The PDK used here is IHP SG13G2 with a modified .lib file: the timing, capacitance and power values were changed, while the .lef, .gds and wire RC files are unchanged. All results below are for the modified .lib, and differ from what the original PDK gives.

**src/rtl/bc_pkg.sv**
```systemverilog
// ---------------------------------------------------------------------------
// bc_pkg
// Shared definitions for the Bulls & Cows game core.
//   - Default parameter values for bulls_cows_core
//   - FSM state enumeration (also driven out on state_o)
//   - Seven-segment glyph constants for a display front end, with a
//     small lookup helper for numeric digits
// Segment encoding is active-high {g,f,e,d,c,b,a}.
// ---------------------------------------------------------------------------
package bc_pkg;

  // Default build parameters for the core
  localparam int         BC_DEF_DIGITS = 3;
  localparam int         BC_DEF_DW     = 3;
  localparam int         BC_DEF_LIVES  = 10;
  localparam logic [7:0] BC_DEF_SEED   = 8'hA5;

  // Game FSM states; the numeric values are visible on state_o
  typedef enum logic [2:0] {
    ST_IDLE  = 3'd0,
    ST_GEN   = 3'd1,
    ST_PLAY  = 3'd2,
    ST_CHECK = 3'd3,
    ST_WIN   = 3'd4,
    ST_LOSE  = 3'd5
  } bc_state_e;

  // Seven-segment glyphs
  localparam logic [6:0] SEG_0    = 7'h3F;
  localparam logic [6:0] SEG_1    = 7'h06;
  localparam logic [6:0] SEG_2    = 7'h5B;
  localparam logic [6:0] SEG_3    = 7'h4F;
  localparam logic [6:0] SEG_4    = 7'h66;
  localparam logic [6:0] SEG_5    = 7'h6D;
  localparam logic [6:0] SEG_6    = 7'h7D;
  localparam logic [6:0] SEG_7    = 7'h07;
  localparam logic [6:0] SEG_8    = 7'h7F;
  localparam logic [6:0] SEG_9    = 7'h6F;
  localparam logic [6:0] SEG_A    = 7'h77;
  localparam logic [6:0] SEG_C    = 7'h39;
  localparam logic [6:0] SEG_F    = 7'h71;
  localparam logic [6:0] SEG_L    = 7'h38;
  localparam logic [6:0] SEG_DASH = 7'h40;

  // Maps a numeric value to its glyph; anything above 9 shows a dash
  function automatic logic [6:0] bc_digit_glyph(input logic [3:0] d);
    logic [6:0] seg;
    case (d)
      4'd0:    seg = SEG_0;
      4'd1:    seg = SEG_1;
      4'd2:    seg = SEG_2;
      4'd3:    seg = SEG_3;
      4'd4:    seg = SEG_4;
      4'd5:    seg = SEG_5;
      4'd6:    seg = SEG_6;
      4'd7:    seg = SEG_7;
      4'd8:    seg = SEG_8;
      4'd9:    seg = SEG_9;
      default: seg = SEG_DASH;
    endcase
    return seg;
  endfunction

endpackage

```
**src/rtl/bc_lfsr.sv**
```systemverilog
// ---------------------------------------------------------------------------
// bc_lfsr
// 8-bit maximal-length Galois LFSR (x^8 + x^6 + x^5 + x^4 + 1, right-shift
// toggle mask 8'hB8) with enable and synchronous load.
// Ports:
//   i_clk      - clock, rising edge
//   i_en       - advance one step when high
//   i_load     - synchronous load of i_load_val (wins over i_en)
//   i_load_val - value loaded; must be non-zero to keep the sequence alive
//   o_value    - low OUT_W bits of the register
// ---------------------------------------------------------------------------
module bc_lfsr #(
  parameter int OUT_W = 3
) (
  input  logic             i_clk,
  input  logic             i_en,
  input  logic             i_load,
  input  logic [7:0]       i_load_val,
  output logic [OUT_W-1:0] o_value
);

  logic [7:0] r_state;

  // Shift right; the bit falling out of position 0 folds back through the
  // tap mask, which walks all 255 non-zero states before repeating.
  always_ff @(posedge i_clk) begin
    if (i_load) begin
      r_state <= i_load_val;
    end else if (i_en) begin
      r_state <= {1'b0, r_state[7:1]} ^ (r_state[0] ? 8'hB8 : 8'h00);
    end
  end

  assign o_value = r_state[OUT_W-1:0];

endmodule

```
**src/rtl/bulls_cows_core.sv**
```systemverilog
// ---------------------------------------------------------------------------
// bulls_cows_core
// Bulls & Cows game engine. A secret of DIGITS digits is either drawn from
// a free-running LFSR (new_game) or loaded from secret_in (load_secret).
// Each accepted guess is scored one position per cycle: a_cnt counts exact
// matches, b_cnt counts digits present in the secret at another position.
// Optional build macro: BC_DUP_CHECK_EN rejects guesses with a repeated
// digit (invalid pulse, no scoring); without it invalid is tied to 0.
// Ports:
//   clk          - clock, all logic on the rising edge
//   rst          - synchronous active-low reset
//   guess        - guess digits, digit i at [i*DW +: DW]
//   submit       - level, rising edge submits guess (PLAY only)
//   new_game     - level, rising edge starts secret generation
//   load_secret  - loads secret_in while IDLE or PLAY
//   secret_in    - externally supplied secret
//   a_cnt/b_cnt  - last score (bulls / cows)
//   lives        - remaining guesses
//   result_valid - one-cycle pulse when a_cnt/b_cnt update
//   invalid      - one-cycle pulse when a guess is rejected
//   state_o      - current FSM state encoding
// ---------------------------------------------------------------------------
module bulls_cows_core
  import bc_pkg::*;
#(
  parameter int         DIGITS = BC_DEF_DIGITS,
  parameter int         DW     = BC_DEF_DW,
  parameter int         LIVES  = BC_DEF_LIVES,
  parameter logic [7:0] SEED   = BC_DEF_SEED
) (
  input  logic                         clk,
  input  logic                         rst,
  input  logic [DIGITS*DW-1:0]         guess,
  input  logic                         submit,
  input  logic                         new_game,
  input  logic                         load_secret,
  input  logic [DIGITS*DW-1:0]         secret_in,
  output logic [$clog2(DIGITS+1)-1:0]  a_cnt,
  output logic [$clog2(DIGITS+1)-1:0]  b_cnt,
  output logic [3:0]                   lives,
  output logic                         result_valid,
  output logic                         invalid,
  output logic [2:0]                   state_o
);

  localparam int              CW       = $clog2(DIGITS + 1);
  localparam int              VW       = DIGITS * DW;
  localparam logic [CW-1:0]   DIGITS_C = CW'(DIGITS);
  localparam logic [CW-1:0]   ONE_C    = CW'(1);
  localparam logic [3:0]      LIVES_C  = 4'(LIVES);

  // Parameter sanity: the draw loop in GEN can only finish if there are at
  // least DIGITS distinct DW-bit values, and the LFSR only has 8 bits.
  generate
    if ((2 ** DW) < DIGITS) begin : g_bad_dw
      $error("bulls_cows_core: 2**DW must be >= DIGITS");
    end
    if (DW > 8) begin : g_bad_dw_wide
      $error("bulls_cows_core: DW must not exceed the 8-bit LFSR");
    end
    if ((DIGITS < 2) || (DIGITS > 8)) begin : g_bad_digits
      $error("bulls_cows_core: DIGITS must be 2..8");
    end
    if ((LIVES < 1) || (LIVES > 15)) begin : g_bad_lives
      $error("bulls_cows_core: LIVES must be 1..15");
    end
    if (SEED == 8'h00) begin : g_bad_seed
      $error("bulls_cows_core: SEED must be non-zero");
    end
  endgenerate

  bc_state_e       r_state;
  bc_state_e       w_stateNext;

  logic            r_submitDly;
  logic            r_newGameDly;
  logic [VW-1:0]   r_secret;
  logic [VW-1:0]   r_guess;
  logic [CW-1:0]   r_genCnt;
  logic [CW-1:0]   r_idx;
  logic [CW-1:0]   r_accA;
  logic [CW-1:0]   r_accB;
  logic [CW-1:0]   r_aCnt;
  logic [CW-1:0]   r_bCnt;
  logic [3:0]      r_lives;
  logic            r_resultValid;

  logic            w_subRise;
  logic            w_ngRise;
  logic [DW-1:0]   w_draw;
  logic            w_drawDup;
  logic [DW-1:0]   w_gCur;
  logic [DW-1:0]   w_sCur;
  logic            w_inSecret;
  logic            w_hitA;
  logic            w_hitB;
  logic            w_win;
  logic [3:0]      w_livesDec;

  logic            w_enterGen;
  logic            w_load;
  logic            w_accept;
  logic            w_genTake;
  logic            w_eval;
  logic            w_commit;

  // The LFSR runs every cycle regardless of state, so when the player
  // presses new_game decides which digits get drawn. Reset reloads SEED.
  bc_lfsr #(
    .OUT_W (DW)
  ) u_lfsr (
    .i_clk      (clk),
    .i_en       (1'b1),
    .i_load     (~rst),
    .i_load_val (SEED),
    .o_value    (w_draw)
  );

  assign w_subRise = submit & ~r_submitDly;
  assign w_ngRise  = new_game & ~r_newGameDly;

  // While generating, a drawn digit is only kept if it differs from every
  // digit already accepted (slots below r_genCnt).
  always_comb begin
    w_drawDup = 1'b0;
    for (int k = 0; k < DIGITS; k++) begin
      if ((CW'(k) < r_genCnt) && (r_secret[k*DW +: DW] == w_draw)) begin
        w_drawDup = 1'b1;
      end
    end
  end

  // Scoring datapath for the position selected by r_idx. A cow is a digit
  // that misses its own position but appears somewhere in the secret; since
  // it already differs from its own slot, any match found is at j != i.
  always_comb begin
    w_gCur     = '0;
    w_sCur     = '0;
    w_inSecret = 1'b0;
    for (int k = 0; k < DIGITS; k++) begin
      if (r_idx == CW'(k)) begin
        w_gCur = r_guess[k*DW +: DW];
        w_sCur = r_secret[k*DW +: DW];
      end
    end
    for (int k = 0; k < DIGITS; k++) begin
      if (r_secret[k*DW +: DW] == w_gCur) begin
        w_inSecret = 1'b1;
      end
    end
    w_hitA = (w_gCur == w_sCur);
    w_hitB = ~w_hitA & w_inSecret;
  end

  assign w_win      = (r_accA == DIGITS_C);
  assign w_livesDec = (r_lives == 4'd0) ? 4'd0 : (r_lives - 4'd1);

`ifdef BC_DUP_CHECK_EN
  logic w_guessDup;
  logic w_reject;
  logic r_invalid;

  // Any pair of equal digits in the live guess input makes it illegal.
  always_comb begin
    w_guessDup = 1'b0;
    for (int i = 0; i < DIGITS; i++) begin
      for (int j = i + 1; j < DIGITS; j++) begin
        if (guess[i*DW +: DW] == guess[j*DW +: DW]) begin
          w_guessDup = 1'b1;
        end
      end
    end
  end

  // Rejection pulse is registered so it appears the cycle after the edge.
  always_ff @(posedge clk) begin
    if (!rst) begin
      r_invalid <= 1'b0;
    end else begin
      r_invalid <= w_reject;
    end
  end

  assign invalid = r_invalid;
`else
  assign invalid = 1'b0;
`endif

  // FSM next-state and control strobes. A new_game edge outranks
  // everything; load_secret outranks submit in PLAY. CHECK spends DIGITS
  // cycles scoring and one more cycle publishing the result.
  always_comb begin
    w_stateNext = r_state;
    w_enterGen  = 1'b0;
    w_load      = 1'b0;
    w_accept    = 1'b0;
    w_genTake   = 1'b0;
    w_eval      = 1'b0;
    w_commit    = 1'b0;
`ifdef BC_DUP_CHECK_EN
    w_reject    = 1'b0;
`endif
    if (w_ngRise) begin
      w_enterGen  = 1'b1;
      w_stateNext = ST_GEN;
    end else begin
      case (r_state)
        ST_IDLE: begin
          if (load_secret) begin
            w_load      = 1'b1;
            w_stateNext = ST_PLAY;
          end
        end
        ST_GEN: begin
          if (!w_drawDup) begin
            w_genTake = 1'b1;
            if (r_genCnt == (DIGITS_C - ONE_C)) begin
              w_stateNext = ST_PLAY;
            end
          end
        end
        ST_PLAY: begin
          if (load_secret) begin
            w_load = 1'b1;
          end else if (w_subRise) begin
`ifdef BC_DUP_CHECK_EN
            if (w_guessDup) begin
              w_reject = 1'b1;
            end else begin
              w_accept    = 1'b1;
              w_stateNext = ST_CHECK;
            end
`else
            w_accept    = 1'b1;
            w_stateNext = ST_CHECK;
`endif
          end
        end
        ST_CHECK: begin
          if (r_idx == DIGITS_C) begin
            w_commit = 1'b1;
            if (w_win) begin
              w_stateNext = ST_WIN;
            end else if (w_livesDec == 4'd0) begin
              w_stateNext = ST_LOSE;
            end else begin
              w_stateNext = ST_PLAY;
            end
          end else begin
            w_eval = 1'b1;
          end
        end
        default: begin
          w_stateNext = r_state;
        end
      endcase
    end
  end

  // State register.
  always_ff @(posedge clk) begin
    if (!rst) begin
      r_state <= ST_IDLE;
    end else begin
      r_state <= w_stateNext;
    end
  end

  // Datapath registers: edge detectors, secret, sampled guess, scoring
  // accumulators, published score and lives. The strobes from the FSM
  // are mutually exclusive, so the order of the ifs below is immaterial.
  always_ff @(posedge clk) begin
    if (!rst) begin
      r_submitDly   <= 1'b0;
      r_newGameDly  <= 1'b0;
      r_secret      <= '0;
      r_guess       <= '0;
      r_genCnt      <= '0;
      r_idx         <= '0;
      r_accA        <= '0;
      r_accB        <= '0;
      r_aCnt        <= '0;
      r_bCnt        <= '0;
      r_lives       <= LIVES_C;
      r_resultValid <= 1'b0;
    end else begin
      r_submitDly   <= submit;
      r_newGameDly  <= new_game;
      r_resultValid <= 1'b0;
      if (w_enterGen) begin
        r_lives  <= LIVES_C;
        r_aCnt   <= '0;
        r_bCnt   <= '0;
        r_genCnt <= '0;
      end
      if (w_load) begin
        r_secret <= secret_in;
        r_lives  <= LIVES_C;
      end
      if (w_genTake) begin
        for (int k = 0; k < DIGITS; k++) begin
          if (r_genCnt == CW'(k)) begin
            r_secret[k*DW +: DW] <= w_draw;
          end
        end
        r_genCnt <= r_genCnt + ONE_C;
      end
      if (w_accept) begin
        r_guess <= guess;
        r_idx   <= '0;
        r_accA  <= '0;
        r_accB  <= '0;
      end
      if (w_eval) begin
        r_accA <= r_accA + CW'(w_hitA);
        r_accB <= r_accB + CW'(w_hitB);
        r_idx  <= r_idx + ONE_C;
      end
      if (w_commit) begin
        r_aCnt        <= r_accA;
        r_bCnt        <= r_accB;
        r_resultValid <= 1'b1;
        if (!w_win) begin
          r_lives <= w_livesDec;
        end
      end
    end
  end

  assign a_cnt        = r_aCnt;
  assign b_cnt        = r_bCnt;
  assign lives        = r_lives;
  assign result_valid = r_resultValid;
  assign state_o      = r_state;

endmodule
```
**config.mk**
```make
export PLATFORM = ihp-sg13g2
export DESIGN_NAME = bulls_cows_core
export DESIGN_NICKNAME = d
export VERILOG_FILES = /design/src/rtl/bc_pkg.sv /design/src/rtl/bc_lfsr.sv /design/src/rtl/bulls_cows_core.sv
export SDC_FILE = /design/constraint.sdc
export NUM_CORES = 1
export LEC_CHECK = 0
export BUFFER_PORTS_ARGS = -buffer_cell sg13g2_buf_2
export CAP_MARGIN = 20
export CORE_MARGIN = 30
export CORE_UTILIZATION = 40
export DETAILED_ROUTE_END_ITERATION = 12
export LIB_FILES = /design/modified/sg13g2_stdcell_typ_1p20V_25C.lib
export SKIP_LAST_GASP = 1
export SYNTH_ARGS = -nofsm -noshare
export SYNTH_HDL_FRONTEND = slang
export SYNTH_HIERARCHICAL = 1
export SYNTH_SLANG_ARGS = --single-unit
```
**constraint.sdc**
```tcl
create_clock -name clk -period 2.3 [get_ports clk]
set_clock_uncertainty 0.2 [all_clocks]
set_input_delay 0 -clock clk [delete_from_list [all_inputs] [get_ports clk]]
set_output_delay 0 -clock clk [all_outputs]
set_load 0.01 [all_outputs]
```
**ihp-sg13g2_excerpts/config.mk**
```make
# Excerpt of ihp-sg13g2/config.mk
# The design's config.mk overrides what is set with ?=.
export DONT_USE_CELLS += \
sg13g2_lgcp_1 \
sg13g2_sighold \
sg13g2_slgcp_1 \
sg13g2_dfrbp_2
export IO_PLACER_V ?= Metal2
export IO_PLACER_H ?= Metal3
export MIN_ROUTING_LAYER    ?= Metal2
export MAX_ROUTING_LAYER    ?= Metal5
```
**ihp-sg13g2_excerpts/tech.lef**
```lef
# Excerpt of ihp-sg13g2/lef/sg13g2_tech.lef
LAYER Metal2
  TYPE ROUTING ;
  DIRECTION VERTICAL ;
  PITCH 0.48 ;
  WIDTH 0.20 ;
END Metal2
LAYER Metal3
  TYPE ROUTING ;
  DIRECTION HORIZONTAL ;
  PITCH 0.42 ;
  WIDTH 0.20 ;
END Metal3
LAYER Metal4
  TYPE ROUTING ;
  DIRECTION VERTICAL ;
  PITCH 0.48 ;
  WIDTH 0.20 ;
END Metal4
LAYER Metal5
  TYPE ROUTING ;
  DIRECTION HORIZONTAL ;
  PITCH 0.42 ;
  WIDTH 0.20 ;
END Metal5
# Excerpt of ihp-sg13g2/lef/sg13g2_stdcell.lef
SITE CoreSite
  CLASS CORE ;
  SIZE 0.48 BY 3.78 ;
END CoreSite
```
**ihp-sg13g2_excerpts/setRC.tcl**
```tcl
# Excerpt of ihp-sg13g2/setRC.tcl
# kohm/um and pF/um, for estimates until the routed wires are extracted.
set_layer_rc -layer Metal2 -resistance 2.53519E-03 -capacitance 1.69121E-04
set_layer_rc -layer Metal3 -resistance 1.54329E-03 -capacitance 1.82832E-04
set_layer_rc -layer Metal4 -resistance 6.31424E-04 -capacitance 1.66454E-04
set_layer_rc -layer Metal5 -resistance 6.84051E-04 -capacitance 8.57431E-05
set_wire_rc -signal -resistance 2.07259E-03 -capacitance 1.73072E-04
set_wire_rc -clock -resistance 2.48603E-03 -capacitance 1.44812E-04
```
**ihp-sg13g2_excerpts/modified/cells.lib**
```liberty
/* modified .lib: these are not the original PDK's values */
/* An excerpt, not the whole library; the values are the modified ones that the flow read. It holds,
   for a selection of cell families, the type with the most instances after synthesis of run 1. Some
   cells of the worst setup path after synthesis of run 1 are included. Some of that path's arcs
   have their delay table, with only the index points near the path's slews and loads. Where several
   tables fit an arc's edges, the slowest sets its delay; tables that set no delay on this path are
   left out. Further tables are examples, with their first few index points only. Everything else is
   left out. */
/* /design/modified/sg13g2_stdcell_typ_1p20V_25C.lib (modified) */
library (sg13g2_stdcell_typ_1p20V_25C) {
  delay_model : table_lookup;
  capacitive_load_unit (1,pf);
  leakage_power_unit : "1pW";
  time_unit : "1ns";
  voltage_unit : "1V";
  nom_voltage : 1.2;
  power_lut_template (POWER_7x7ds1) {
    variable_1 : input_transition_time;
    variable_2 : total_output_net_capacitance;
  }
  lu_table_template (TIMING_DELAY_7x7ds1) {
    variable_1 : input_net_transition;
    variable_2 : total_output_net_capacitance;
  }
  power_lut_template (passive_POWER_7x1ds1) {
    variable_1 : input_transition_time;
  }
  cell (sg13g2_a21oi_1) {
    area : 9.072;
    cell_leakage_power : 194.611;
    pin (Y) {
      direction : "output";
      function : "!((A1*A2)+B1)";
      timing () {
        related_pin : "A1";
        timing_sense : negative_unate;
        timing_type : combinational;
        cell_rise (TIMING_DELAY_7x7ds1) {
          index_1 ("0.0186, 0.0966");
          index_2 ("0.001, 0.0234, 0.039");
          values ( \
            "0.032368, 0.123305, 0.185428", \
            "0.050127, 0.145702, 0.208117" \
          );
        }
      }
    }
    pin (A1) {
      direction : "input";
      capacitance : 0.00352629;
      rise_capacitance : 0.00349353;
      fall_capacitance : 0.00355905;
    }
    pin (A2) {
      direction : "input";
      capacitance : 0.0035679;
      rise_capacitance : 0.00362211;
      fall_capacitance : 0.0035137;
    }
    pin (B1) {
      direction : "input";
      capacitance : 0.0033676;
      rise_capacitance : 0.0034501;
      fall_capacitance : 0.00328511;
    }
  }
  cell (sg13g2_and2_1) {
    area : 9.072;
    cell_leakage_power : 159.628;
    pin (X) {
      direction : "output";
      function : "(A*B)";
      timing () {
        related_pin : "B";
        timing_sense : positive_unate;
        timing_type : combinational;
        cell_rise (TIMING_DELAY_7x7ds1) {
          index_1 ("0.0966, 0.174");
          index_2 ("0.001, 0.0234");
          values ( \
            "0.107889, 0.181699", \
            "0.130232, 0.205311" \
          );
        }
      }
    }
    pin (A) {
      direction : "input";
      capacitance : 0.00256799;
      rise_capacitance : 0.00256981;
      fall_capacitance : 0.00256615;
    }
    pin (B) {
      direction : "input";
      capacitance : 0.00256148;
      rise_capacitance : 0.00261539;
      fall_capacitance : 0.00250757;
    }
  }
  cell (sg13g2_buf_1) {
    area : 7.2576;
    cell_leakage_power : 207.396;
    pin (X) {
      direction : "output";
      function : "A";
      timing () {
        related_pin : "A";
        timing_sense : positive_unate;
        timing_type : combinational;
        cell_rise (TIMING_DELAY_7x7ds1) {
          index_1 ("0.0186, 0.0966");
          index_2 ("0.001, 0.0234, 0.039");
          values ( \
            "0.0337966, 0.0784142, 0.108046", \
            "0.0564225, 0.101475, 0.131155" \
          );
        }
      }
    }
    pin (A) {
      direction : "input";
      capacitance : 0.00242183;
      rise_capacitance : 0.00245322;
      fall_capacitance : 0.00239043;
    }
  }
  cell (sg13g2_dfrbpq_1) {
    area : 48.9888;
    cell_leakage_power : 587.093;
    pin (Q) {
      direction : "output";
      function : "IQ";
      timing () {
        related_pin : "CLK";
        timing_sense : non_unate;
        timing_type : rising_edge;
        cell_rise (TIMING_DELAY_7x7ds1) {
          index_1 ("0.0186, 0.0966");
          index_2 ("0.001, 0.0234, 0.039, 0.0648");
          values ( \
            "0.0937872, 0.132934, 0.158923, 0.202045", \
            "0.11633, 0.155821, 0.18188, 0.224788" \
          );
        }
      }
    }
    pin (CLK) {
      direction : "input";
      capacitance : 0.00288047;
      rise_capacitance : 0.00308812;
      fall_capacitance : 0.0026382;
      internal_power () {
        rise_power (passive_POWER_7x1ds1) {
          index_1 ("0.0186, 0.0966");
          values ( \
            "0.0182272, 0.0175898" \
          );
        }
      }
    }
    pin (D) {
      direction : "input";
      capacitance : 0.0014764;
      rise_capacitance : 0.00146591;
      fall_capacitance : 0.00148691;
    }
    pin (RESET_B) {
      direction : "input";
      capacitance : 0.00529013;
      rise_capacitance : 0.00530045;
      fall_capacitance : 0.00528152;
    }
    ff (IQ,IQN) {
      clear : "RESET_B'";
      clocked_on : "CLK";
      next_state : "D";
    }
  }
  cell (sg13g2_inv_1) {
    area : 5.4432;
    cell_leakage_power : 91.3546;
    pin (Y) {
      direction : "output";
      function : "!(A)";
      timing () {
        related_pin : "A";
        timing_sense : negative_unate;
        timing_type : combinational;
        cell_rise (TIMING_DELAY_7x7ds1) {
          index_1 ("0.0186, 0.0966, 0.174");
          index_2 ("0.001, 0.0234");
          values ( \
            "0.0154235, 0.0636727", \
            "0.0298751, 0.0955342", \
            "0.0370945, 0.120773" \
          );
        }
      }
    }
    pin (A) {
      direction : "input";
      capacitance : 0.0030395;
      rise_capacitance : 0.00309435;
      fall_capacitance : 0.00298465;
    }
  }
  cell (sg13g2_mux2_1) {
    area : 18.144;
    cell_leakage_power : 295.607;
    pin (X) {
      direction : "output";
      function : "(!S*A0)+(S*A1)";
      timing () {
        related_pin : "S";
        timing_sense : negative_unate;
        timing_type : combinational;
        when : "(A0 * !A1)";
        cell_fall (TIMING_DELAY_7x7ds1) {
          index_1 ("0.0186, 0.0966");
          index_2 ("0.001, 0.0234");
          values ( \
            "0.127518, 0.188309", \
            "0.158233, 0.218957" \
          );
        }
      }
      internal_power () {
        related_pin : "S";
        rise_power (POWER_7x7ds1) {
          index_1 ("0.0186, 0.0966, 0.174");
          index_2 ("0.001, 0.0234");
          values ( \
            "0.0102568, 0.0106868", \
            "0.0101535, 0.0105618", \
            "0.0101183, 0.0104465" \
          );
        }
      }
    }
    pin (A0) {
      direction : "input";
      capacitance : 0.00286397;
      rise_capacitance : 0.0029077;
      fall_capacitance : 0.00282022;
    }
    pin (A1) {
      direction : "input";
      capacitance : 0.00297115;
      rise_capacitance : 0.00301471;
      fall_capacitance : 0.00292759;
    }
    pin (S) {
      direction : "input";
      capacitance : 0.00520182;
      rise_capacitance : 0.00524949;
      fall_capacitance : 0.00515415;
    }
  }
  cell (sg13g2_nand2_1) {
    area : 7.2576;
    cell_leakage_power : 192.552;
    pin (Y) {
      direction : "output";
      function : "!(A*B)";
    }
    pin (A) {
      direction : "input";
      capacitance : 0.00305909;
      rise_capacitance : 0.0031033;
      fall_capacitance : 0.00301487;
    }
    pin (B) {
      direction : "input";
      capacitance : 0.00315681;
      rise_capacitance : 0.00328179;
      fall_capacitance : 0.00303181;
    }
  }
  cell (sg13g2_nand2b_2) {
    area : 14.5152;
    pin (Y) {
      direction : "output";
      function : "!(!A_N*B)";
      timing () {
        related_pin : "A_N";
        timing_sense : positive_unate;
        timing_type : combinational;
        cell_fall (TIMING_DELAY_7x7ds1) {
          index_1 ("0.0186, 0.0966");
          index_2 ("0.001, 0.0468, 0.078");
          values ( \
            "0.0715816, 0.159998, 0.216728", \
            "0.104029, 0.192636, 0.249439" \
          );
        }
      }
    }
    pin (A_N) {
      direction : "input";
      capacitance : 0.00233166;
      rise_capacitance : 0.00236602;
      fall_capacitance : 0.00229732;
    }
    pin (B) {
      direction : "input";
      capacitance : 0.0059526;
      rise_capacitance : 0.00605088;
      fall_capacitance : 0.00585432;
    }
  }
  cell (sg13g2_nor2_1) {
    area : 7.2576;
    cell_leakage_power : 203.163;
    pin (Y) {
      direction : "output";
      function : "!(A+B)";
      timing () {
        related_pin : "B";
        timing_sense : negative_unate;
        timing_type : combinational;
        cell_rise (TIMING_DELAY_7x7ds1) {
          index_1 ("0.0186, 0.0966");
          index_2 ("0.001, 0.0234, 0.039");
          values ( \
            "0.0372159, 0.176278, 0.270876", \
            "0.0612342, 0.213347, 0.30805" \
          );
        }
      }
    }
    pin (A) {
      direction : "input";
      capacitance : 0.00276702;
      rise_capacitance : 0.00274108;
      fall_capacitance : 0.00279295;
    }
    pin (B) {
      direction : "input";
      capacitance : 0.00265634;
      rise_capacitance : 0.00272342;
      fall_capacitance : 0.00258926;
    }
  }
  cell (sg13g2_o21ai_1) {
    area : 9.072;
    cell_leakage_power : 159.566;
    pin (Y) {
      direction : "output";
      function : "!((A1+A2)*B1)";
      timing () {
        related_pin : "A1";
        timing_sense : negative_unate;
        timing_type : combinational;
        cell_rise (TIMING_DELAY_7x7ds1) {
          index_1 ("0.0186, 0.0966");
          index_2 ("0.001, 0.0234, 0.039");
          values ( \
            "0.0541416, 0.181138, 0.268097", \
            "0.0772321, 0.207386, 0.294574" \
          );
        }
      }
    }
    pin (A1) {
      direction : "input";
      capacitance : 0.00407958;
      rise_capacitance : 0.00419166;
      fall_capacitance : 0.00396749;
    }
    pin (A2) {
      direction : "input";
      capacitance : 0.00404213;
      rise_capacitance : 0.00426832;
      fall_capacitance : 0.00381593;
    }
    pin (B1) {
      direction : "input";
      capacitance : 0.00388365;
      rise_capacitance : 0.00399254;
      fall_capacitance : 0.00377476;
    }
  }
  cell (sg13g2_or2_2) {
    area : 10.8864;
    cell_leakage_power : 242.091;
    pin (X) {
      direction : "output";
      function : "(A+B)";
      timing () {
        related_pin : "A";
        timing_sense : positive_unate;
        timing_type : combinational;
        cell_fall (TIMING_DELAY_7x7ds1) {
          index_1 ("0.0186, 0.0966, 0.174");
          index_2 ("0.001, 0.0468, 0.078");
          values ( \
            "0.114541, 0.189067, 0.224778", \
            "0.143664, 0.218686, 0.254719", \
            "0.166165, 0.242213, 0.278383" \
          );
        }
      }
    }
    pin (A) {
      direction : "input";
      capacitance : 0.00329116;
      rise_capacitance : 0.00327546;
      fall_capacitance : 0.00330688;
    }
    pin (B) {
      direction : "input";
      capacitance : 0.00306006;
      rise_capacitance : 0.00313028;
      fall_capacitance : 0.00298983;
    }
  }
  cell (sg13g2_tiehi) {
    area : 7.2576;
    cell_leakage_power : 74.3246;
    pin (L_HI) {
      direction : "output";
      function : "1";
    }
  }
  cell (sg13g2_xnor2_1) {
    area : 14.5152;
    cell_leakage_power : 352.528;
    pin (Y) {
      direction : "output";
      function : "!(A^B)";
      timing () {
        related_pin : "A";
        timing_sense : non_unate;
        timing_type : combinational;
        cell_rise (TIMING_DELAY_7x7ds1) {
          index_1 ("0.0186, 0.0966, 0.174");
          index_2 ("0.001, 0.0234, 0.039");
          values ( \
            "0.0500444, 0.171502, 0.254239", \
            "0.0753828, 0.201096, 0.284169", \
            "0.0911234, 0.226658, 0.310448" \
          );
        }
      }
      internal_power () {
        related_pin : "B";
        rise_power (POWER_7x7ds1) {
          index_1 ("0.0186, 0.0966, 0.174");
          index_2 ("0.001, 0.0234");
          values ( \
            "0.0150343, 0.0149718", \
            "0.014397, 0.014695", \
            "0.0144076, 0.0147213" \
          );
        }
      }
    }
    pin (A) {
      direction : "input";
      capacitance : 0.00500339;
      rise_capacitance : 0.00503293;
      fall_capacitance : 0.00497385;
    }
    pin (B) {
      direction : "input";
      capacitance : 0.0045286;
      rise_capacitance : 0.00454755;
      fall_capacitance : 0.00450964;
    }
  }
}
```
Results with the modified .lib:
Word level (Yosys, flattened, before mapping). Index checks and enable logic that the tools add are counted.

Bits in registers: 48.

$lt $le $gt $ge: 3. Multiplexer cells: 59. Bitwise operators: 8. Reductions and logical operators: 17. Eq/ne operators: 28. Add/sub/neg operators: 5.

Operators with widths (count): two-way mux 3 bit (17); two-way mux 1 bit (25); == test 3 bit (7); two-way mux 4 bit (5); two-way mux 9 bit (2); != test 3 bit, second input constant (6); two-way mux 2 bit (8); AND reduction 7 bit (2); != test 2 bit, second input constant (6); one-hot mux 3 bit (4 select lines) (1); == test 2 bit, second input constant (4); logical NOT 4 bit (2); two-way mux 8 bit (1); XOR 7 x 8 -> 8 bit (1); == test 3 x 2 -> 1 bit, second input constant (2); nonzero test 2 bit (3); nonzero test 5 bit (1); adder 2 x 1 -> 2 bit (2); adder 2 x 1 -> 2 bit, second input constant (2); == test 2 x 1 -> 1 bit, second input constant (2); logical NOT 2 bit (2); less-than comparator 1 x 2 -> 1 bit, first input constant (2); inverter 1 bit (4); nonzero test 4 bit (1); other kinds (7) (12).

Longest topological paths before layout. Gate-level depths: netlist of run 1.

Depth in word-level cells: 11. Depth in mapped cells: 8. Gate-level depth less buffers: 7.

Hierarchy. The synthesis of run 1 kept the hierarchy.

By module, submodules not included: bulls_cows_core (cells each 269, area an instance 4383.4 µm², times used 1); bc_lfsr (cells each 46, area an instance 763.9 µm², times used 1).

Least setup slack after synthesis of run 1. Ideal clock, no wire load.

Path type: register -> register. Start point: reg r_state[1] (netlist: state_o[1]). End point: reg r_lives[2] (netlist: lives[2]). Arrival time: 990 ps. Clock period less this slack: 1264 ps. Stages on the path, launching flop included: 8. Path slack: 1036 ps. Required time: 2026 ps. Path through: dfrbpq_1 -> nand3b_1 -> nand2b_2 -> or2_2 -> nor3_2 -> and2_1 -> mux2_1 -> nor2_1.

Cells in the longest elaborated chain, start to end: 7. Elaborated cells between the ends (all ways): 11. Classes of those cells: eq/ne: 2; mux: 7; reduce/logical: 2.

RTL lines: start: declaration (line bulls_cows_core.sv:72) `bc_state_e r_state;`; start signal: assignment (line bulls_cows_core.sv:265) `r_state <= w_stateNext;`; == test 3 x 2 -> 1 bit or logical NOT 3 bit (tied branches) (line bulls_cows_core.sv:207) `case (r_state)`; OR reduction 2 bit (no line); two-way mux 1 bit; two-way mux 1 bit (line bulls_cows_core.sv:203) `if (w_ngRise) begin`; two-way mux 4 bit (line bulls_cows_core.sv:296) `if (w_load) begin`; two-way mux 4 bit (line bulls_cows_core.sv:323) `if (!w_win) begin`; two-way mux 4 bit (*) (line bulls_cows_core.sv:319) `if (w_commit) begin`; end signal: assignment (line bulls_cows_core.sv:324) `r_lives <= w_livesDec;`; end: declaration (line bulls_cows_core.sv:85) `logic [3:0] r_lives;`.

Mark *: on every way between the ends. The rest lies on a longest branch, timed or not. A chain may end at the register's enable or synchronous reset.

Final worst setup path of run 1.
Start point: reg r_idx[0]. End point: reg r_accB[1].

Cells in the longest elaborated chain, start to end: 11. Elaborated cells between the ends (all ways): 25. Classes of those cells: add/sub: 1; eq/ne: 7; mux: 13; bitwise: 2; reduce/logical: 2.

RTL lines: start: declaration (line bulls_cows_core.sv:80) `logic [CW-1:0] r_idx;`; start signal: assignment (line bulls_cows_core.sv:317) `r_idx <= r_idx + ONE_C;`; logical NOT 2 bit (line bulls_cows_core.sv:141) `if (r_idx == CW'(k)) begin`; two-way mux 3 bit (3 in a row) (line bulls_cows_core.sv:141); == test 3 bit (line bulls_cows_core.sv:147) `if (r_secret[k*DW +: DW] == w_gCur) begin`; two-way mux 1 bit (3 in a row) (line bulls_cows_core.sv:147); bitwise AND 1 bit (line bulls_cows_core.sv:152) `w_hitB = ~w_hitA & w_inSecret;`; adder 2 x 1 -> 2 bit (line bulls_cows_core.sv:316) `r_accB <= r_accB + CW'(w_hitB);`; two-way mux 2 bit (line bulls_cows_core.sv:314) `if (w_eval) begin`; end signal: assignment (line bulls_cows_core.sv:316); end: declaration (line bulls_cows_core.sv:82) `logic [CW-1:0] r_accB;`.

Parallel ways exist; a longest one is shown, timed or not.

The excerpt's cells in the synthesized netlist of run 1.
Instances and area: dfrbpq_1 (count 48, total area 2351.5 µm²); mux2_1 (count 33, total area 598.8 µm²); nor2_1 (count 32, total area 232.2 µm²); xnor2_1 (count 22, total area 319.3 µm²); nand2_1 (count 19, total area 137.9 µm²); a21oi_1 (count 18, total area 163.3 µm²); and2_1 (count 15, total area 136.1 µm²); o21ai_1 (count 11, total area 99.8 µm²); buf_1 (count 11, total area 79.8 µm²); inv_1 (count 10, total area 54.4 µm²); nand2b_2 (count 2, total area 29.0 µm²); tiehi (count 2, total area 14.5 µm²); or2_2 (count 1, total area 10.9 µm²); types not in the excerpt (17) (count 91, total area 919.7 µm²); total (count 315, total area 5147.3 µm²).

Cell delays on the worst setup path before layout of run 1. Ideal clock, no wire load.

Path type: register -> register. Clock arrival at the launching flip-flop: 0.0000 ns.

Arcs: dfrbpq_1 (pins CLK to Q, edges rise to rise, slew at the input 0.0000 ns, fanout 8, output load 0.0326 pF, cell delay 0.1428 ns); nand3b_1 (pins B to Y, edges rise to fall, slew at the input 0.0840 ns, fanout 4, output load 0.0100 pF, cell delay 0.1146 ns); nand2b_2 (pins A_N to Y, edges fall to fall, slew at the input 0.0961 ns, fanout 4, output load 0.0127 pF, cell delay 0.1265 ns); or2_2 (pins A to X, edges fall to fall, slew at the input 0.0474 ns, fanout 6, output load 0.0199 pF, cell delay 0.1562 ns); nor3_2 (pins B to Y, edges fall to rise, slew at the input 0.0557 ns, fanout 3, output load 0.0112 pF, cell delay 0.1285 ns); and2_1 (pins B to X, edges rise to rise, slew at the input 0.1138 ns, fanout 2, output load 0.0073 pF, cell delay 0.1338 ns); mux2_1 (pins S to X, edges rise to fall, slew at the input 0.0477 ns, fanout 1, output load 0.0026 pF, cell delay 0.1433 ns); nor2_1 (pins B to Y, edges fall to rise, slew at the input 0.0316 ns, fanout 1, output load 0.0015 pF, cell delay 0.0442 ns).

Arrival time: 0.9900 ns. Required time: 2.0262 ns. Path slack: 1.0362 ns.

Results with the modified .lib:
==> results of run 1 <==
per-stage QoR:
step / hold slack [ps] / power (uW) / utilization (%)
after floorplan: -132.7 / 2139 / -
after global placement: -82.36 / 2184 / 47.54
after detailed placement: -80.21 / 2190 / 47.54
after CTS: 1.076 / 2629 / 51.64
after global routing: 12.11 / 2684 / 51.64
final: -3.728 / 2618 / 51.64
critical path, delay by kind of cell (launching register included):
kind          cells  cell delay [ps]
mux               2              300
buf+inv           2              220
flops             1              130
xor+xnor          1              110
simple gates      4              400
repair_timing:
item                                   in CTS  in global routing
hold buffers                               23                  0
resized for setup                           0                  0
endpoints found under the hold margin      40                  0
cell families (layout without fill, tap and decap cells):
family / Yosys count / after routing / share of synthesized area, %
AOI/OAI and AO/OA: 36 / 36 / 6.694
xor gates and xnor gates: 27 / 27 / 7.614
other: 3 / 64 / 0.4230
muxes: 33 / 33 / 11.63
DFF: 48 / 48 / 45.68
and+or+nand+nor: 143 / 143 / 24.53
buffers and inverters: 25 / 90 / 3.419
path summary, 6_finish.rpt:
kind                                  to  slack (ps)             startpoint
hold reg to reg    a_cnt[0]$_SDFFE_PN0P_          -4  a_cnt[0]$_SDFFE_PN0P_
hold / removal     a_cnt[0]$_SDFFE_PN0P_          -4  a_cnt[0]$_SDFFE_PN0P_
setup reg to reg  r_accB[1]$_SDFFE_PN0P_         860  r_idx[0]$_SDFFE_PN0P_
setup / recovery  r_accB[1]$_SDFFE_PN0P_         860  r_idx[0]$_SDFFE_PN0P_
per-layer routing:
metal,wire (um),vias to the layer above,GRT usage (%)
Metal2,5149,1021,10.90
Metal3,4378,24,7.314
Metal4,89,0,0
Metal5,0,-,0
Metal1,-,1286,-
cells in the final DEF (no fill, tap or decap), types with 5 or more instances in the layout:
master / count
nor2_1: 32
nand3_1: 16
tielo: 5
a22oi_1: 5
nor3_1: 15
nor2b_1: 20
buf_1: 14
nand2b_1: 8
a21oi_1: 18
dlygate4sd3_1: 23
nand2_1: 19
nand4_1: 7
xor2_1: 5
buf_2: 34
inv_1: 10
mux2_1: 33
xnor2_1: 22
tiehi: 59
dfrbpq_1: 48
o21ai_1: 11
buf_4: 9
and2_1: 15
where the power goes:
part,internal [uW],switching [uW],total [uW]
sequential,1920,28.3,1950
clock,216,191,407
combinational,165,94.2,259
total,2300,313,2620
cell type report:
type | count | area share (%)
tie | 64 | 7.275
multi-input combinational | 239 | 40.69
sequential | 48 | 36.83
inverter | 10 | 0.8525
clock buffer | 9 | 2.046
timing repair buffer | 71 | 12.30
sequential cells by signal, indices dropped and copies added, names as in the netlist, 2 cells and up:
name,cells
r_genCnt,2
b_cnt,2
r_accB,2
r_idx,2
lives,4
r_secret,9
r_accA,2
state_o,3
a_cnt,2
u_lfsr/r_state,8
r_guess,9
==> impl_metrics.csv, run 1 <==
group,metric,value,unit
timing,holdWs,-3.728,ps
final_layout,stdcell_count,441,
placement,pre_cts_ws,880.0,ps
run,max_cap_viol_count,0,
setup_path,worstSetupEndpointType,"register",
detailed_routing,initialDrtViolationCount,106,
clock_tree,clock_sinks,48,
detailed_routing,routed_wl,9617,um
min_path,min_path_type,"reg -> reg",
floorplanning,core_area,12370,um^2
clock_tree,cts_setup_buffers,0,
setup_path,max_stage_delay,180,ps
detailed_routing,vias_per_cell,5.286,
yosys,synth.distinct_cells,30,
setup_path,critPathSlowestCell,"nor3_2",
clock_tree,clk_latency,160,ps
floorplanning,rows,29,
status,outcome,"complete, but fails checks",
placement,gp_routability_congestion,0.4899,
timing,fmax,692.8,MHz
yosys,ys_warn_count,4,
grt,grt_pass1_vias,2480,
grt,grt_pass1_wl,15600,um
final_layout,seqCellArea,2351,um^2
timing,slew_viol_final,0,
grt,antenna_found_initial,0,
placement,io_buffers,34,
yosys,synth_top_area_share,45.68,%
timing,tightestPinTransition,350.0,ps
timing,rsz0062_at_grt,"false",
clock_tree,cts_tree,"done",
grt,grt_max_degree,11,
pwr,p_leak,0.5480,uW
final_layout,nNetsFinal,466,
min_path,whs_path_depth,2,
setup_path,startpoint_type,"register",
clock_tree,cts_buffers,9,
grt,grt_overflow,0,
clock_tree,clk_pin_slew,30,ps
detailed_routing,ant_nets,0,
grt,grt_usage,4.460,%
final_layout,syn_to_final_growth,24.04,%
timing,period_minus_slack,1443,ps
yosys,synth_common_cells,"dfrbpq_1, mux2_1, nor2_1, xnor2_1, nor2b_1",
floorplanning,die_h,173.4,um
setup_path,crit_chain,"buf_1 > buf_1 > nor2b_1 > mux2_1 > xnor2_1 > nor3_2 > nand3b_1 > nand2b_1 > mux2_1",
setup_path,crit_arrival,1330,ps
final_layout,fillers,698,
clock_tree,cts_root_buffer,"buf_4",
timing,setup-tns-final,0,ps
timing,hold_viol,4,
detailed_routing,wl_per_cell,21.81,um
clock_tree,clk_path_buf_depth,2,
timing,setup_viol,0,
yosys,ys_seq_elements,48,
yosys,yosysMostFrequentCell,"dfrbpq_1",
yosys,synthesis.area,5147,um^2
detailed_routing,firstDrtPassIters,4,
floorplanning,io_pins,36,
yosys,syn_inst,315,
placement,place_hpwl,7576,um
yosys,yosysTopAreaCell,"dfrbpq_1",
placement,dp_cells,409,
final_layout,fin_area,6385,um^2
setup_path,crit_required,2190,ps
final_layout,multiInputGateArea,2598,um^2
pwr,ir_drop,4779,uV
timing,fin_crit_sh,62.75,%
detailed_routing,drc,0,
yosys,syn_avg_cell_area,16.34,um^2
yosys,netlist_top_cells_area,"dfrbpq_1, mux2_1, xnor2_1",
timing,finalWorstSetupSlack,856.7,ps
timing,slew_headroom,86.04,%
floorplanning,taps,0,
yosys,synth_seq_area_share,45.68,%
status,violations,"negative hold slack",
floorplanning,start_util,41.63,%
timing,drv_fanout,0,
floorplanning,dieArea,30080,um^2
yosys,synth-main-ff-cell,"dfrbpq_1",
floorplanning,die_w,173.4,um
setup_path,critPathKind,"reg -> reg",
placement,placed_area,5879,um^2
detailed_routing,vias,2331,
final_layout,antenna_cells,0,
setup_path,reg2regPathDepth,9,
final_layout,drive_gt1_share,11.11,%
clock_tree,h-tree-depth,3,
setup_path,path_max_fanout,6,
pwr,powerDensity,410.0,nW/um^2
Power figures use the tool's default switching activity.
==> inputs of run 2 (changes only) <==
==> constraint.sdc (replaced) <==
create_clock -name clk -period 1.3 [get_ports clk]
set_clock_uncertainty 0.2 [all_clocks]
set_input_delay 0 -clock clk [delete_from_list [all_inputs] [get_ports clk]]
set_output_delay 0 -clock clk [all_outputs]
set_load 0.01 [all_outputs]
Results with the modified .lib:
==> run 2 against run 1 <==
- the run now ends clean
- count of clock-buffer cells in the layout unchanged
- power rose by 77%
- first-iteration DRC count is 19% lower
- hold slack improved by 10 ps
- sequential cell count unchanged
- core utilization up 1.7 points
- critical path depth up 1
- register-to-register slack got worse by 790 ps
- critical path type is now in -> reg
==> impl_metrics.csv, run 2 (same netlist as run 1, synthesis figures left out) <==
group,metric,value,unit
run,max_cap_viol_count,0,
detailed_routing,dr_wl_metal4,210,um
placement,dp_cells,424,
setup_path,max_stage_delay,240,ps
setup_path,path_max_fanout,6,
final_layout,nNetsFinal,488,
placement,io_buffers,34,
placement,place_hpwl,7454,um
floorplanning,start_util,41.63,%
setup_path,crit_required,1180,ps
timing,tightestPinTransition,186.9,ps
pwr,ir_drop,9418,uV
timing,period_minus_slack,1243,ps
status,outcome,"finished, final reports clean",
timing,slew_viol_final,0,
final_layout,antenna_cells,0,
timing,setup_viol,0,
clock_tree,cts_buffers,9,
setup_path,cp_top_family,"buffers and inverters",
setup_path,crit_arrival,1130,ps
timing,fin_crit_sh,95.62,%
timing,hold_viol,0,
floorplanning,dieArea,30080,um^2
setup_path,crit_chain,"dlygate4sd3_1 > buf_2 > nor2b_1 > nor2_1 > nor2b_2 > buf_1 > buf_2 > mux2_1 > nor2b_1 > nor3_1",
setup_path,crit_buf_inv,4,
clock_tree,cts_tree,"done",
timing,fmax,804.5,MHz
min_path,min_path_type,"reg -> reg",
clock_tree,cts_root_buffer,"buf_4",
setup_path,critPathKind,"in -> reg",
final_layout,syn_to_final_growth,28.16,%
timing,rsz0062_at_grt,"false",
clock_tree,clk_latency,150,ps
floorplanning,rows,29,
final_layout,layout_common_cells,"tiehi, dfrbpq_1, buf_2",
clock_tree,clk_path_buf_depth,2,
grt,grt_pass1_wl,15400,um
floorplanning,die_w,173.4,um
detailed_routing,ant_nets,0,
final_layout,reg_top3,"r_guess: 9 flops, r_secret: 9 flops, u_lfsr/r_state: 8 flops",
timing,slew_headroom,92.55,%
detailed_routing,vias,2364,
pwr,total_power,4646,uW
floorplanning,core_area,12370,um^2
grt,grt_pass1_vias,2511,
detailed_routing,drc,0,
setup_path,worstSetupEndpointType,"register",
grt,grt_max_degree,11,
floorplanning,die_h,173.4,um
clock_tree,clk_pin_slew,30,ps
pwr,p_leak,0.5311,uW
timing,drv_fanout,0,
detailed_routing,firstDrtPassIters,4,
detailed_routing,wl_per_cell,20.78,um
pwr,powerDensity,704.2,nW/um^2
detailed_routing,wl_metal2,5037,um
clock_tree,clock_sinks,48,
clock_tree,h-tree-depth,3,
grt,antenna_found_initial,0,
detailed_routing,routed_wl,9622,um
final_layout,drive_gt1_share,12.31,%
setup_path,startpoint_type,"input port",
detailed_routing,initialDrtViolationCount,86,
final_layout,mostFrequentLayoutCell,"tiehi",
final_layout,stdcell_count,463,
timing,setup-tns-final,0,ps
setup_path,critPathSlowestCell,"dlygate4sd3_1",
detailed_routing,vias_per_cell,5.106,
grt,grt_usage,4.377,%
floorplanning,taps,0,
floorplanning,io_pins,36,
placement,gp_routability_congestion,0.4894,
detailed_routing,dr_wl_metal3,4374,um
grt,grt_overflow,0,
-- run 2: repair_timing --
item	4_1_cts	5_1_grt
endpoints found under the setup margin	0	7
hold buffers	27	0
endpoints found under the hold margin	37	0
gates resized for setup	0	3
setup buffers	0	3
-- run 2: tightest hold or removal path, delay by kind of cell, from the launching register on --
kind | cells | cell delay [ps]
compound gates | 1 | 50
flops | 1 | 110
simple gates | 1 | 30
-- run 2: stage by stage --
stage	instance area (um^2)	worst slack, ps	util (%)	hold WS [ps]
6_report	6597	56.98	53.35	6.445
2_1_floorplan	5590	36.22	-	-132.7
3_5_place_dp	5995	37.46	48.48	-75.76
5_1_grt	6597	3.705	53.35	22.45
3_3_place_gp	5995	84.82	48.48	-83.46
4_1_cts	6566	31.98	53.10	6.887
-- run 2: final cells by class --
cell class	instances	area (um^2)
Multi-Input combinational cell	239	2604
Sequential cell	48	2351
Clock buffer	9	130.6
Tie cell	64	464.5
Inverter	10	54.43
Fill cell	710	5768
Timing Repair Buffer	93	992.5
-- run 2: path summary, 6_finish.rpt --
path	from	to	slack [ps]	depth (start not counted)
setup / recovery	new_game	r_secret[3]$_SDFF_PN0_	60	10
setup reg to reg	r_idx[0]$_SDFFE_PN0P_	r_accB[1]$_SDFFE_PN0P_	70	9
hold / removal	b_cnt[0]$_SDFFE_PN0P_	b_cnt[0]$_SDFFE_PN0P_	6	2
hold reg to reg	b_cnt[0]$_SDFFE_PN0P_	b_cnt[0]$_SDFFE_PN0P_	6	2
-- run 2: metal layers --
metal / track usage [%] / share of wire (%) / vias up
Metal5: 0 / 0 / -
Metal4: 0 / 2.2 / 0
Metal3: 7.121 / 45 / 41
Metal2: 10.77 / 52 / 994
Metal1: - / - / 1329
-- run 2: report_power, final --
part           total, uW  internal (uW)  switching [uW]
logic                483            311             172
registers           3450           3400            47.8
clock network        711            382             329
total               4650           4100             549
==> inputs of run 3 (changes only) <==
--- a/config.mk
+++ b/config.mk
@@ -5,6 +5,7 @@
 export SDC_FILE = /design/constraint.sdc
 export NUM_CORES = 1
 export LEC_CHECK = 0
+export ABC_AREA = 1
 export BUFFER_PORTS_ARGS = -buffer_cell sg13g2_buf_2
 export CAP_MARGIN = 20
 export CORE_MARGIN = 30
Results with the modified .lib:
==> run 3 against run 2 <==
- the flow now finishes with violations (negative hold slack)
- global-route usage is 0.22 points higher
- worst setup slack got worse by 1.1 ps
- count of clock-buffer cells in the layout is the same
- clock power is 1% higher
- register-to-register slack about the same
- hold slack got worse by 9.0 ps
- combinational power up 11%
- critical path depth up 1
- die area is 2.8% higher
- sequential share of layout area is 1.7 points lower
- core utilization is 0.26 points lower
- critical path type is now reg -> reg
- largest power group unchanged
- highest routed layer is now Metal5
==> impl_metrics.csv, run 3 <==
group,metric,value,unit
status,outcome,"complete, but fails checks",
status,violations,"negative hold slack",
grt,grt_usage,4.602,%
detailed_routing,initialDrtViolationCount,130,
yosys,ys_warn_count,4,
floorplanning,taps,0,
setup_path,reg2regPathDepth,11,
final_layout,reg_top3,"r_guess: 9 flops, r_secret: 9 flops, u_lfsr/r_state: 8 flops",
setup_path,crit_path_start,"r_idx[1]$_SDFFE_PN0P_",
setup_path,startpoint_type,"register",
pwr,p_leak,0.5639,uW
timing,slew_viol_final,0,
min_path,min-delay-start,"a_cnt[0]$_SDFFE_PN0P_",
final_layout,syn_to_final_growth,29.11,%
min_path,whs_path_depth,2,
timing,fmax,803.8,MHz
yosys,synthesis.area,5372,um^2
placement,io_buffers,34,
placement,gp_routability_congestion,0.5012,
timing,setup_viol,0,
yosys,synth_seq_area_share,43.77,%
placement,place_hpwl,8107,um
min_path,min_to,"a_cnt[0]$_SDFFE_PN0P_",
pwr,power_frac_comb,11.4,%
setup_path,path_common_cell,"nand3_1",
clock_tree,clk_latency,160,ps
clock_tree,h-tree-depth,3,
min_path,min_path_type,"reg -> reg",
pwr,ir_drop,9910,uV
pwr,p_sw_share,12.89,%
setup_path,path_depth,11,
timing,drv_fanout,0,
detailed_routing,ant_nets,0,
floorplanning,start_util,41.12,%
detailed_routing,firstDrtPassIters,4,
setup_path,crit_buf_inv,3,
floorplanning,die_w,175.9,um
yosys,netlist_top_cells_area,"dfrbpq_1, nand2_1, nand3_1",
grt,grt_pass1_wl,16570,um
yosys,syn_inst,412,
final_layout,layout_common_cells,"nand2_1, inv_1, tiehi",
clock_tree,cts_root_buffer,"buf_4",
setup_path,max_stage_delay,140,ps
setup_path,timing.rr.end,"r_accB[1]$_SDFFE_PN0P_",
detailed_routing,wl_per_cell,18.52,um
timing,holdWs,-2.604,ps
timing,hold_viol,1,
grt,grt_pass1_vias,2812,
detailed_routing,wl_metal2,5774,um
grt,antenna_found_initial,0,
clock_tree,cts_tree,"done",
clock_tree,cts_buffers,9,
floorplanning,io_pins,36,
timing,fin_crit_sh,95.70,%
detailed_routing,vias,2861,
setup_path,crit_required,1190,ps
setup_path,worstSetupEndpointType,"register",
yosys,ys_seq_elements,48,
timing,finalWorstSetupSlack,55.86,ps
setup_path,crit_chain,"inv_1 > nand3_1 > nand3_1 > buf_1 > xnor2_1 > nand3_1 > nand3_1 > nand3_1 > a21oi_1 > nand2_1 > inv_1",
floorplanning,rows,30,
placement,placed_area,6122,um^2
setup_path,path_max_fanout,8,
setup_path,worstReg2RegStart,"r_idx[1]$_SDFFE_PN0P_",
timing,rsz0062_at_grt,"true",
clock_tree,clk_pin_slew,30,ps
placement,pre_cts_ws,18.69,ps
grt,grt_overflow,0,
final_layout,antenna_cells,0,
yosys,synth.distinct_cells,26,
detailed_routing,routed_wl,10480,um
run,max_cap_viol_count,0,
yosys,yosysTopAreaCell,"dfrbpq_1",
detailed_routing,drc,0,
setup_path,r2r_slack,60,ps
final_layout,fin_area,6936,um^2
yosys,synth-main-ff-cell,"dfrbpq_1",
detailed_routing,vias_per_cell,5.055,
floorplanning,core_area,13060,um^2
final_layout,nNetsFinal,591,
detailed_routing,dr_wl_metal4,231,um
yosys,synth_top_area_share,43.77,%
pwr,switchingPower,607.8,uW
detailed_routing,dr_wl_metal3,4470,um
final_layout,mostFrequentLayoutCell,"nand2_1",
timing,tightestPinTransition,234.4,ps
setup_path,critPathKind,"reg -> reg",
yosys,synth_common_cells,"nand2_1, inv_1, dfrbpq_1, nand3_1, a21oi_1",
pwr,power.share.sequential,73.4,%
final_layout,drive_gt1_share,10.07,%
setup_path,crit_arrival,1130,ps
grt,grt_max_degree,9,
pwr,powerDensity,679.8,nW/um^2
floorplanning,dieArea,30940,um^2
clock_tree,clock_sinks,48,
yosys,syn_avg_cell_area,13.04,um^2
pwr,p_clk_share,15.2,%
setup_path,cp_top_family,"simple AND/OR/NAND/NOR gates",
pwr,intPower,4107,uW
setup_path,critPathSlowestCell,"dfrbpq_1",
timing,slew_headroom,90.65,%
floorplanning,die_h,175.9,um
clock_tree,clk_path_buf_depth,2,
timing,period_minus_slack,1244,ps
yosys,yosysMostFrequentCell,"nand2_1",
final_layout,fillers,790,
==> run 3: worst reg2reg max path, stage delays in order (launching register included) <==
cell and delay [ps]:
dfrbpq_1 140, inv_1 70, nand3_1 110, nand3_1 80, buf_1 80, xnor2_1 80
nand3_1 80, nand3_1 100, nand3_1 100, a21oi_1 60, nand2_1 40, inv_1 20
==> run 3: layout make-up <==
class	count	area, um^2	area share [%]
multi-input combinational	278	2480	35.76
inverter	70	382.8	5.519
timing repair buffer	99	1141	16.45
sequential	48	2351	33.90
clock buffer	9	130.6	1.883
tie	62	450.0	6.487
==> run 3: power groups by stage <==
stage	clock network [uW]	logic (uW)	registers, uW
finish	718	536	3460
global route	786	585	3470
CTS	733	524	3460
detailed placement	0	447	3490
global placement	0	441	3490
floorplan	0	358	3480
==> run 3: what timing repair did <==
action                                  4_1_cts  5_1_grt
setup buffers                                 0        5
endpoints found under the setup margin        0       13
resized for setup                             0        4
hold endpoints to repair                     31        0
hold buffers                                 38        0
==> run 3: metrics by stage <==
| stage | setup TNS [ps] | total power (uW) | cells | util, % |
|---|---|---|---|---|
| after global placement | 0 | 3934 | 514 | 46.86 |
| final | 0 | 4716 | 566 | 53.10 |
| after CTS | 0 | 4719 | 561 | 52.61 |
| after detailed placement | 0 | 3941 | 514 | 46.86 |
| after floorplan | 0 | 3836 | 471 | - |
| after global routing | -36.74 | 4836 | 566 | 53.10 |
==> run 3: how the worst max path moves through the flow <==
stage               slack (ps)                endpoint
CTS                         20  r_accB[1]$_SDFFE_PN0P_
global placement            80  r_accB[1]$_SDFFE_PN0P_
finish                      60  r_accB[1]$_SDFFE_PN0P_
detailed placement          20  r_accB[1]$_SDFFE_PN0P_
floorplan                  130  r_accA[1]$_SDFFE_PN0P_
global route               -40  r_accB[1]$_SDFFE_PN0P_
==> run 3: cells by family after synthesis <==
group	share of synthesized area, %
DFF	43.77
muxes	1.351
AOI/OAI and AO/OA	11.38
buffers and inverters	9.862
xor gates and xnor gates	3.783
other	0.4053
and+or+nand+nor	29.45
==> run 3: layer usage <==
| metal | global-route usage [%] | up-vias | share of wire [%] |
|---|---|---|---|
| Metal4 | 0 | 2 | 2.2 |
| Metal2 | 11.76 | 1214 | 55 |
| Metal5 | 0 | - | 0.038 |
| Metal1 | - | 1595 | - |
| Metal3 | 7.156 | 50 | 43 |
